[src/rtl/dsp_pipelined_mac.sv]
`default_nettype none
// ============================================================================
// Module   : dsp_pipelined_mac
// Brief    : Pipelined unsigned multiply / multiply-accumulate with valid
//            tracking, wrap-around accumulator and sticky overflow flag.
// Revision : 1.0 - initial release
// ============================================================================
module dsp_pipelined_mac #(
    parameter int DATA_WIDTH  = 4,
    parameter int PIPE_STAGES = 2,
    parameter int ACC_WIDTH   = 2*DATA_WIDTH+2
) (
    input  logic                  clk,
    input  logic                  rst,
    input  logic                  in_valid,
    input  logic [DATA_WIDTH-1:0] a,
    input  logic [DATA_WIDTH-1:0] b,
    input  logic                  m,
    input  logic                  clr,
    output logic                  out_valid,
    output logic [ACC_WIDTH-1:0]  out,
    output logic                  overflow
);

    localparam int c_PROD_W = 2*DATA_WIDTH;
    localparam int c_MID    = PIPE_STAGES-2;

    // Stage 1: input register
    logic [DATA_WIDTH-1:0] r_a;
    logic [DATA_WIDTH-1:0] r_b;
    logic                  r_m;
    logic                  r_clr;
    logic                  r_v;

    always_ff @(posedge clk) begin
        if (rst) begin
            r_a   <= '0;
            r_b   <= '0;
            r_m   <= 1'b0;
            r_clr <= 1'b0;
            r_v   <= 1'b0;
        end else begin
            r_a   <= a;
            r_b   <= b;
            r_m   <= m;
            r_clr <= clr;
            r_v   <= in_valid;
        end
    end

    logic [c_PROD_W-1:0] w_p;
    assign w_p = c_PROD_W'(r_a) * c_PROD_W'(r_b);

    // Inputs seen by the final stage, either straight from stage 1 or delayed
    logic [c_PROD_W-1:0] w_fin_p;
    logic                w_fin_m;
    logic                w_fin_clr;
    logic                w_fin_v;

    generate
        if (c_MID == 0) begin : g_no_mid
            assign w_fin_p   = w_p;
            assign w_fin_m   = r_m;
            assign w_fin_clr = r_clr;
            assign w_fin_v   = r_v;
        end else begin : g_mid
            logic [c_PROD_W-1:0] r_p_d [c_MID];
            logic [c_MID-1:0]    r_m_d;
            logic [c_MID-1:0]    r_clr_d;
            logic [c_MID-1:0]    r_v_d;

            always_ff @(posedge clk) begin
                if (rst) begin
                    for (int i = 0; i < c_MID; i++) begin
                        r_p_d[i] <= '0;
                    end
                    r_m_d   <= '0;
                    r_clr_d <= '0;
                    r_v_d   <= '0;
                end else begin
                    r_p_d[0]   <= w_p;
                    r_m_d[0]   <= r_m;
                    r_clr_d[0] <= r_clr;
                    r_v_d[0]   <= r_v;
                    for (int i = 1; i < c_MID; i++) begin
                        r_p_d[i]   <= r_p_d[i-1];
                        r_m_d[i]   <= r_m_d[i-1];
                        r_clr_d[i] <= r_clr_d[i-1];
                        r_v_d[i]   <= r_v_d[i-1];
                    end
                end
            end

            assign w_fin_p   = r_p_d[c_MID-1];
            assign w_fin_m   = r_m_d[c_MID-1];
            assign w_fin_clr = r_clr_d[c_MID-1];
            assign w_fin_v   = r_v_d[c_MID-1];
        end
    endgenerate

    // Final stage: accumulator feedback closes within this single register
    logic [ACC_WIDTH-1:0] r_acc;
    logic [ACC_WIDTH-1:0] r_out;
    logic                 r_out_valid;
    logic                 r_overflow;
    logic [ACC_WIDTH-1:0] w_p_ext;
    logic [ACC_WIDTH:0]   w_sum;

    assign w_p_ext = ACC_WIDTH'(w_fin_p);
    assign w_sum   = {1'b0, r_acc} + {1'b0, w_p_ext};

    always_ff @(posedge clk) begin
        if (rst) begin
            r_acc       <= '0;
            r_out       <= '0;
            r_out_valid <= 1'b0;
            r_overflow  <= 1'b0;
        end else begin
            r_out_valid <= w_fin_v;
            if (w_fin_v) begin
                if (!w_fin_m) begin
                    r_out <= w_p_ext;
                end else if (w_fin_clr) begin
                    r_acc      <= w_p_ext;
                    r_out      <= w_p_ext;
                    r_overflow <= 1'b0;
                end else begin
                    r_acc <= w_sum[ACC_WIDTH-1:0];
                    r_out <= w_sum[ACC_WIDTH-1:0];
                    if (w_sum[ACC_WIDTH]) begin
                        r_overflow <= 1'b1;
                    end
                end
            end
        end
    end

    assign out       = r_out;
    assign out_valid = r_out_valid;
    assign overflow  = r_overflow;

endmodule
`default_nettype wire
[config.mk]
export PLATFORM = asap7
export DESIGN_NAME = dsp_pipelined_mac
export DESIGN_NICKNAME = d
export VERILOG_FILES = /design/src/rtl/dsp_pipelined_mac.sv
export SDC_FILE = /design/constraint.sdc
export NUM_CORES = 1
export LEC_CHECK = 0
export BUFFER_PORTS_ARGS = -buffer_cell BUFx3_ASAP7_75t_R
export CORE_ASPECT_RATIO = 0.8
export CORE_MARGIN = 2.5
export CORE_UTILIZATION = 40
export CORNER = WC
export CTS_CLUSTER_DIAMETER = 30
export CTS_CLUSTER_SIZE = 12
export DETAILED_ROUTE_END_ITERATION = 10
export PLACE_DENSITY_LB_ADDON = 0.1
export SLEW_MARGIN = 20
export SYNTH_ARGS = -nofsm -noshare
export SYNTH_HDL_FRONTEND = slang
export SYNTH_SLANG_ARGS = --single-unit
[constraint.sdc]
# times in ps, capacitances in fF
create_clock -name clk -period 1335 [get_ports clk]
set_input_delay 133.5 -clock clk [delete_from_list [all_inputs] [get_ports clk]]
set_output_delay 133.5 -clock clk [all_outputs]
set_load 3 [all_outputs]
==> impl_metrics.json, run 1 <==
{
  "outcome": "complete, no violations",
  "cp-end-kind": "flop",
  "combPwrFrac": 0.169,
  "synthesis.instances": 276,
  "hold_violations": 0,
  "globalplace.congestion": 0.551,
  "p_leak_nw": 472,
  "hold_end": "r_m",
  "min_period_ps": 986,
  "synth_cell_type_count": 33,
  "fillCellCount": 422,
  "htreeDepth": 2,
  "hold_ws_ps": 71.9,
  "total_power_mw": 0.0489,
  "core_area_um2": 80.3,
  "clockBufferDepth": 2,
  "p_sw_mw": 0.0138,
  "wl_um": 591,
  "place_area_um2": 35.8,
  "cap_violations": 0,
  "rows": 29,
  "worstMarginPinSlew_ps": 219,
  "power_density_nw_per_um2": 1330,
  "skew_ps": 8.62,
  "grt_max_degree": 23,
  "wl_per_cell_um": 1.72,
  "synth_seq_cells": 33,
  "die_w_um": 15.3,
  "cts_resized": 0,
  "cts_sinks": 33,
  "die_h_um": 13.2,
  "hp-class": "primary input to flop",
  "cts_buffers": 5,
  "ys.flop_type": "DFFHQNx1",
  "r2r_setup_slack_ps": 349,
  "area_growth_pct": 7.72,
  "drt-initial-drc-count": 46,
  "syn_nets": 296,
  "grt_remaining_overflow": 0,
  "rr_worst_depth": 14,
  "drive_gt1_frac": 0.389,
  "start_util": 0.423,
  "synth_area_leaders": "DFFHQNx1 (28%), XNOR2x2 (6.1%), AND2x2 (5.1%), INVx1 (5.1%), OA211x2 (4.5%)",
  "crit_fanout": 8,
  "fin_setup_tns_ps": 0,
  "arrival_ps": 1041,
  "stdcell_area_um2": 36.6,
  "critPathLaunchType": "flop",
  "cp_slowest_stage_delay_ps": 128,
  "hold_depth": 2,
  "root_buffer": "BUFx2",
  "finalNetCount": 304,
  "dp_hpwl_um": 457,
  "cts_hold_buf": 0,
  "grt_usage": 0.0368,
  "slowest_stage": "DFFHQNx1",
  "postSynthAreaPerCell_um2": 0.123,
  "cts_tree": "done",
  "n_antenna_cell": 0,
  "report.final.setup_viol": 0,
  "drcViolationCount": 0,
  "clk_pin_slew_worst_paths_ps": 55,
  "yosys-top-cells-count": "INVx1 (40), DFFHQNx1 (33), AND2x2 (20), BUFx2 (19), NOR2x1 (17)",
  "die-area_um2": 203,
  "grt_pass1_wl_um": 976,
  "num_vias": 2178,
  "netlist_area_um2": 34.0,
  "period_share": 0.739,
  "top_level_ports": 25,
  "swShare": 0.283,
  "viasPerCell": 6.35,
  "ir_drop_mv": 0.455,
  "crit_chain": "OR2x2 > XNOR2x2 > XNOR2x2 > FAx1 > INVx1 > FAx1 > INVx1 > FAx1 > MAJx2 > MAJx2 > MAJx2 > MAJx2 > OR4x1 > AOI221x1",
  "synth_most_common_cell": "INVx1",
  "clk_latency_ps": 79,
  "slew_violations": 0,
  "grt_pass1_vias": 1976,
  "dr.pass1.iters": 3,
  "rsz0062_at_grt": "false",
  "relSlewSlack": 0.316,
  "port_buffers": 24,
  "worst-setup-path-type": "flop to flop",
  "hp-start": "m",
  "yosysSeqAreaShare": 0.283,
  "synth_top_area_cell": "DFFHQNx1",
  "crit_top_cell": "MAJx2",
  "r2r-start": "r_a[0]",
  "required_ps": 1390,
  "fmax_ghz": 1.01,
  "synth-async-reset-ratio": 0,
  "p_seq_frac": 0.516,
  "p_int_mw": 0.0346,
  "yosysTopAreaCellShare": 0.283,
  "pwr-share-clk": 0.314,
  "postRouteAntennaNets": 0,
  "yosys_warnings": 1,
  "r2r-end": "overflow",
  "post-cts-setup-buffers": 0
}
==> state kept, by name (all words and copies together) (netlist names) <==
signal	cells
r_v	1
r_clr	1
r_m	1
out	10
overflow	1
r_a	4
out_valid	1
r_b	4
r_acc	10
==> critical path: cells and delay by family (launching register included) <==
kind	cells	cell delay, ps
adder cells (fa/ha/maj)	7	495
flip-flops	1	128
AND/OR/NAND/NOR	2	126
XOR/XNOR	2	103
buffers and inverters	2	83
AO/OA/AOI/OAI	1	23
==> how the worst max path moves through the flow <==
stage                start  endpoint  slack (ps)  cells after the start
global placement    r_a[0]  overflow         369                     14
finish              r_a[0]  overflow         349                     14
CTS                 r_a[0]  overflow         345                     14
floorplan           r_a[0]  overflow         422                     15
detailed placement  r_a[0]  overflow         360                     14
global route        r_b[3]  overflow         303                     14
==> power by group through the flow <==
stage / Combinational, mW / Sequential (mW) / Clock, mW
5_1_grt: 0.00876 / 0.0254 / 0.0164
4_1_cts: 0.00836 / 0.0253 / 0.0158
6_report: 0.00828 / 0.0252 / 0.0154
2_1_floorplan: 0.00835 / 0.0252 / 0
3_3_place_gp: 0.00835 / 0.0262 / 0
3_5_place_dp: 0.00834 / 0.0262 / 0
==> metrics by stage <==
step / util / worst slack (ps) / std cells
6_report: 0.456 / 349 / 343
5_1_grt: 0.456 / 303 / 343
4_1_cts: 0.456 / 345 / 343
3_5_place_dp: 0.446 / 360 / 335
3_3_place_gp: 0.446 / 369 / 335
2_1_floorplan: - / 422 / 276
==> area by class of cell <==
| class | instances | area (um2) | area share |
|---|---|---|---|
| multi-input combinational | 179 | 20.6 | 0.562 |
| sequential | 33 | 9.62 | 0.263 |
| timing repair buffer | 25 | 2.17 | 0.0593 |
| tap | 58 | 1.69 | 0.0462 |
| clock inverter | 1 | 0.102 | 0.00279 |
| inverter | 40 | 1.75 | 0.0478 |
| clock buffer | 7 | 0.685 | 0.0187 |
==> cell usage in the layout (no fill, tap or decap), types with 8 or more instances in the layout <==
| cell | Yosys | final |
|---|---|---|
| AO21x1 | 8 | 8 |
| NOR2x1 | 17 | 17 |
| OA211x2 | 13 | 13 |
| DFFHQNx1 | 33 | 33 |
| XNOR2x2 | 13 | 13 |
| INVx1 | 40 | 40 |
| AND2x2 | 20 | 20 |
| BUFx3 | 0 | 24 |
| OR2x2 | 8 | 8 |
| AND3x1 | 16 | 16 |
| MAJx2 | 11 | 11 |
| NAND2x1 | 13 | 13 |
| OR3x1 | 9 | 9 |
==> routing by layer <==
layer / up-vias / global-route usage / wire length (um)
M7: - / 0 / 0
M6: 0 / 0 / 0
M5: 0 / 0.00803 / 13
M4: 14 / 0.0202 / 61
M3: 101 / 0.0561 / 234
M2: 1161 / 0.0972 / 282
M1: 902 / - / -
==> kinds of logic after synthesis <==
logic type,Yosys count,share of synthesized area
AO/OA/AOI/OAI,54,0.198
XOR/XNOR,19,0.0909
adder cells (fa/ha/maj),18,0.0845
buffers and inverters,64,0.111
flip-flops,33,0.283
AND/OR/NAND/NOR,88,0.232
(Power assumes the default switching activity.)
==> run 2: changes to the inputs <==
==> constraint.sdc (replaced) <==
# times in ps, capacitances in fF
create_clock -name clk -period 830 [get_ports clk]
set_input_delay 83 -clock clk [delete_from_list [all_inputs] [get_ports clk]]
set_output_delay 83 -clock clk [all_outputs]
set_load 3 [all_outputs]
==> run 2 against run 1 <==
  * Hold slack worse by 49 ps
  * Highest routed layer unchanged
  * Combinational power increased by 84%
  * Critical path depth did not move
  * Sequential share of layout area is 1.3 points lower
  * Final area rose by 5.1%
  * Register-to-register slack worse by 340 ps
  * Sequential power increased by 58%
  * Critical endpoint unchanged
  * Routed wire length up 5.6%
  * Clock-buffer cell count stayed put
  * Clock skew fell by 0.42 ps
  * Cell count grew 7.6%
  * Critical path type unchanged
==> impl_metrics.json, run 2 (same netlist as run 1, synthesis figures left out) <==
{
  "outcome": "complete, no violations",
  "clk_latency_ps": 78,
  "fillCellCount": 426,
  "grt_usage": 0.0384,
  "finalNetCount": 330,
  "cp-end-kind": "flop",
  "period_share": 0.988,
  "arrival_ps": 874,
  "hold_ws_ps": 23.2,
  "cts_hold_buf": 0,
  "dp_cells": 353,
  "htreeDepth": 2,
  "start_util": 0.423,
  "die_h_um": 13.2,
  "fin_util": 0.479,
  "worstMarginPinSlew_ps": 228,
  "clk_pin_slew_worst_paths_ps": 52,
  "fmax_ghz": 1.22,
  "port_buffers": 24,
  "globalplace.congestion": 0.546,
  "total_power_mw": 0.0756,
  "skew_ps": 8.20,
  "cts_tree": "done",
  "dr.pass1.iters": 3,
  "die_w_um": 15.3,
  "top_level_ports": 25,
  "clockBufferDepth": 2,
  "required_ps": 884,
  "num_vias": 2247,
  "dp_hpwl_um": 483,
  "n_antenna_cell": 0,
  "worst-setup-path-type": "flop to flop",
  "core_area_um2": 80.3,
  "rows": 29,
  "root_buffer": "BUFx2",
  "power_density_nw_per_um2": 1960,
  "wl_um": 624,
  "hold_violations": 0,
  "final_cells": 369,
  "final_cell_mix": "INVx1 (40), DFFHQNx1 (33), BUFx2 (32)",
  "cts_buffers": 5,
  "grt_remaining_overflow": 0,
  "min_period_ps": 820,
  "rsz0062_at_grt": "true",
  "critPathLaunchType": "flop",
  "cts_sinks": 33,
  "slew_violations": 0,
  "drt-initial-drc-count": 39,
  "report.final.setup_viol": 0,
  "final_common_cell": "INVx1",
  "area_growth_pct": 13.2,
  "grt_pass1_wl_mm": 1.03,
  "hp-class": "primary input to flop",
  "viasPerCell": 6.09,
  "postRouteAntennaNets": 0,
  "p_leak_nw": 507,
  "drive_gt1_frac": 0.444,
  "grt_pass1_vias": 2135,
  "die-area_um2": 203,
  "drcViolationCount": 0,
  "relSlewSlack": 0.287,
  "cap_violations": 0,
  "wl_per_cell_um": 1.69,
  "ir_drop_mv": 0.885,
  "grt_max_degree": 23,
  "crit_fanout": 5
}
## run 2: cell types whose count changed in the layout (fill, tap and decap cells not counted), sizes merged
cell,change
BUF,+26
## run 2: worst paths after layout
path | slack (ps) | from | to | cells past startpoint
worst max register to register | 10 | r_a[0] | overflow | 14
worst min-delay path | 23 | in_valid | r_v | 2
worst max-delay path | 10 | r_a[0] | overflow | 14
worst min register to register | 88 | out[2] | out[2] | 1
## run 2: routing by layer
| layer | up-vias | wire length [um] | share of wire | GRT usage |
|---|---|---|---|---|
| M7 | - | 0 | 0 | 0 |
| M6 | 0 | 0 | 0 | 0 |
| M3 | 76 | 261 | 0.42 | 0.0621 |
| M2 | 1201 | 299 | 0.48 | 0.0983 |
| M5 | 0 | 10 | 0.016 | 0.00666 |
| M4 | 17 | 53 | 0.085 | 0.0216 |
| M1 | 953 | - | - | - |
## run 2: layout make-up
type | instances | area (um2) | area share
flip-flops and latches | 33 | 9.62 | 0.250
clock inverters | 1 | 0.0729 | 0.00189
repair buffers | 51 | 4.14 | 0.108
clock buffers | 7 | 0.554 | 0.0144
inverters | 40 | 1.75 | 0.0455
multi-input cells | 179 | 20.7 | 0.537
well taps | 58 | 1.69 | 0.0439
## run 2: what timing repair did
action / in CTS / in global routing
resized for setup: 1 / 0
gates cloned: 0 / 0
pin swaps: 6 / 5
setup buffers: 4 / 4
endpoints found under the setup margin: 8 / 8
## run 2: power breakdown
part           leakage (nW)  internal [mW]  total [mW]  switching (mW)
registers              88.5         0.0380      0.0398         0.00169
logic                   410        0.00747      0.0152         0.00727
clock network          8.60        0.00783      0.0206          0.0128
total                   507         0.0533      0.0756          0.0218
## run 2: worst max-delay path, stage by stage (launching register included)
cell,delay [ps]
DFFHQNx1,89
OR2x2,44
XNOR2x2,44
XNOR2x2,55
FAx1,98
INVx1,28
FAx1,78
INVx1,39
FAx1,38
MAJx2,53
MAJx2,52
MAJx2,45
MAJx2,52
OR4x1,58
AOI221x1,23
## run 2: per-stage QoR
step / setup TNS (ps) / cell area [um2] / setup slack (ps)
4_1_cts: 0 / 38.2 / 0.0102
3_3_place_gp: -5.04 / 37.1 / -5.04
2_1_floorplan: -307 / 34.1 / -59.9
3_5_place_dp: -43.4 / 37.1 / -17.4
6_report: 0 / 38.5 / 10.1
5_1_grt: -141 / 38.5 / -30.5
==> run 3: changes to the inputs <==
--- a/config.mk
+++ b/config.mk
@@ -10,9 +10,11 @@
 export CORE_MARGIN = 2.5
 export CORE_UTILIZATION = 40
 export CORNER = WC
+export CTS_BUF_LIST = BUFx8_ASAP7_75t_R BUFx16f_ASAP7_75t_R
 export CTS_CLUSTER_DIAMETER = 30
 export CTS_CLUSTER_SIZE = 12
 export DETAILED_ROUTE_END_ITERATION = 10
+export HOLD_SLACK_MARGIN = 6.0
 export PLACE_DENSITY_LB_ADDON = 0.1
 export SLEW_MARGIN = 20
 export SYNTH_ARGS = -nofsm -noshare
==> run 3 against run 2 <==
  * The flow now finishes with violations (setup timing)
  * Sequential power is 1% higher
  * First-iteration DRC count rose by 51%
  * Sequential share of layout area decreased by 0.31 points
==> impl_metrics.json, run 3 (same netlist as run 1, synthesis figures left out) <==
{
  "outcome": "finished with violations",
  "violations": "setup timing",
  "wl_m2_um": 300,
  "cts_hold_buf": 0,
  "viasPerCell": 6.16,
  "die_h_um": 13.2,
  "crit_path_end": "out[7]",
  "root_buffer": "BUFx8",
  "min_period_ps": 832,
  "die_w_um": 15.3,
  "wl_per_cell_um": 1.69,
  "power_density_nw_per_um2": 2270,
  "drt-initial-drc-count": 59,
  "grt_pass1_vias": 2114,
  "worst-setup-path-type": "flop to flop",
  "grt_remaining_overflow": 0,
  "skew_ps": 2.90,
  "rr_worst_depth": 15,
  "rows": 29,
  "path_buf_inv": 3,
  "relSlewSlack": 0.301,
  "fillCellCount": 424,
  "drive_gt1_frac": 0.439,
  "finalWorstSetupSlack_ps": -1.76,
  "clk_pin_slew_worst_paths_ps": 22,
  "cp-end-kind": "flop",
  "worstMarginPinSlew_ps": 224,
  "period_share": 1.00,
  "place_area_um2": 37.1,
  "critPathLaunch": "r_a[0]",
  "stdcell_area_um2": 39.0,
  "wl_um": 623,
  "die-area_um2": 203,
  "wl_m3_um": 255,
  "fmax_ghz": 1.20,
  "required_ps": 893,
  "cp_slowest_stage_delay_ps": 101,
  "cts_sinks": 33,
  "grt_usage": 0.0383,
  "worst-path-stages": 15,
  "start_util": 0.423,
  "area_growth_pct": 14.6,
  "globalplace.congestion": 0.546,
  "slowest_stage": "FAx1",
  "r2r_setup_slack_ps": -2,
  "hold_violations": 0,
  "crit_family": "adder cells",
  "report.final.setup_viol": 1,
  "hp-class": "primary input to flop",
  "total_power_mw": 0.0886,
  "dr.pass1.iters": 3,
  "postRouteAntennaNets": 0,
  "cts_tree": "done",
  "drcViolationCount": 0,
  "cap_violations": 0,
  "crit_chain": "OR2x2 > XNOR2x2 > XNOR2x2 > FAx1 > INVx1 > FAx1 > FAx1 > INVx1 > BUFx3 > MAJx2 > MAJx2 > MAJx2 > XNOR2x2 > AO221x1 > AND2x2",
  "num_vias": 2268,
  "cts_buffers": 5,
  "n_antenna_cell": 0,
  "p_leak_nw": 519,
  "r2r-end": "out[7]",
  "grt_pass1_wl_mm": 1.03,
  "arrival_ps": 895,
  "clockBufferDepth": 2,
  "core_area_um2": 80.3,
  "port_buffers": 24,
  "ir_drop_mv": 0.868,
  "r2r-start": "r_a[0]",
  "slew_violations": 0,
  "final_cell_mix": "INVx1 (41), DFFHQNx1 (33), BUFx3 (25)",
  "final_common_cell": "INVx1",
  "crit_fanout": 5,
  "finalNetCount": 329,
  "grt_max_degree": 23,
  "clk_latency_ps": 67,
  "wl_m4_um": 56,
  "critPathLaunchType": "flop",
  "dp_hpwl_um": 483,
  "top_level_ports": 25,
  "rsz0062_at_grt": "true",
  "htreeDepth": 2
}
run 3: report_power, final:
part	total [mW]	internal (mW)	switching, mW
Combinational	0.0151	0.00745	0.00725
Sequential	0.0402	0.0384	0.00168
Clock	0.0333	0.0197	0.0135
run 3: per-layer routing:
layer  share of wire  vias up  track usage
M4             0.090       17       0.0198
M5             0.018        0      0.00783
M7                 0        -            0
M6                 0        0            0
M2              0.48     1200        0.100
M1                 -      951            -
M3              0.41      100       0.0606
run 3: timing repair:
item	CTS	global route
endpoints found under the setup margin	5	8
pin swaps	1	14
resized for setup	0	1
setup buffers	1	6
run 3: metrics by stage:
stage / hold slack [ps] / cells / setup TNS [ps] / utilization / worst slack, ps
after floorplan: 81.6 / 276 / -307 / - / -59.9
after global placement: 86.5 / 353 / -5.04 / 0.462 / -5.04
after detailed placement: 87.5 / 353 / -43.4 / 0.462 / -17.4
after CTS: 41.7 / 362 / 0 / 0.478 / 1.76
after global routing: 39.9 / 368 / -199 / 0.485 / -35.0
final: 42.6 / 368 / -1.76 / 0.485 / -1.76
run 3: worst register-to-register path, delay by kind of cell, from the launching register on:
| kind | cells | stage delay (ps) |
|---|---|---|
| AOI/OAI and AO/OA | 1 | 46 |
| xor gates and xnor gates | 3 | 160 |
| DFF | 1 | 80 |
| adders and majority gates | 6 | 369 |
| and+or+nand+nor | 2 | 76 |
| buffers and inverters | 3 | 99 |
run 3: worst min-delay path by stage:
stage | startpoint | to | slack [ps] | cells after the start
4_1_cts | in_valid | r_v | 42 | 2
6_report | a[3] | r_a[3] | 43 | 2
3_5_place_dp | out[2] | out[2] | 87 | 1
5_1_grt | b[3] | r_b[3] | 40 | 2
3_3_place_gp | overflow | overflow | 87 | 1
2_1_floorplan | overflow | overflow | 82 | 1
run 3: area by class of cell:
type	instances	area [um2]	share of cell area
Clock buffer	6	1.05	0.0269
Clock inverter	2	0.117	0.00299
Inverter	40	1.75	0.0449
Multi-Input combinational cell	179	20.7	0.530
Sequential cell	33	9.62	0.247
Tap cell	58	1.69	0.0434
Timing Repair Buffer	50	4.08	0.105
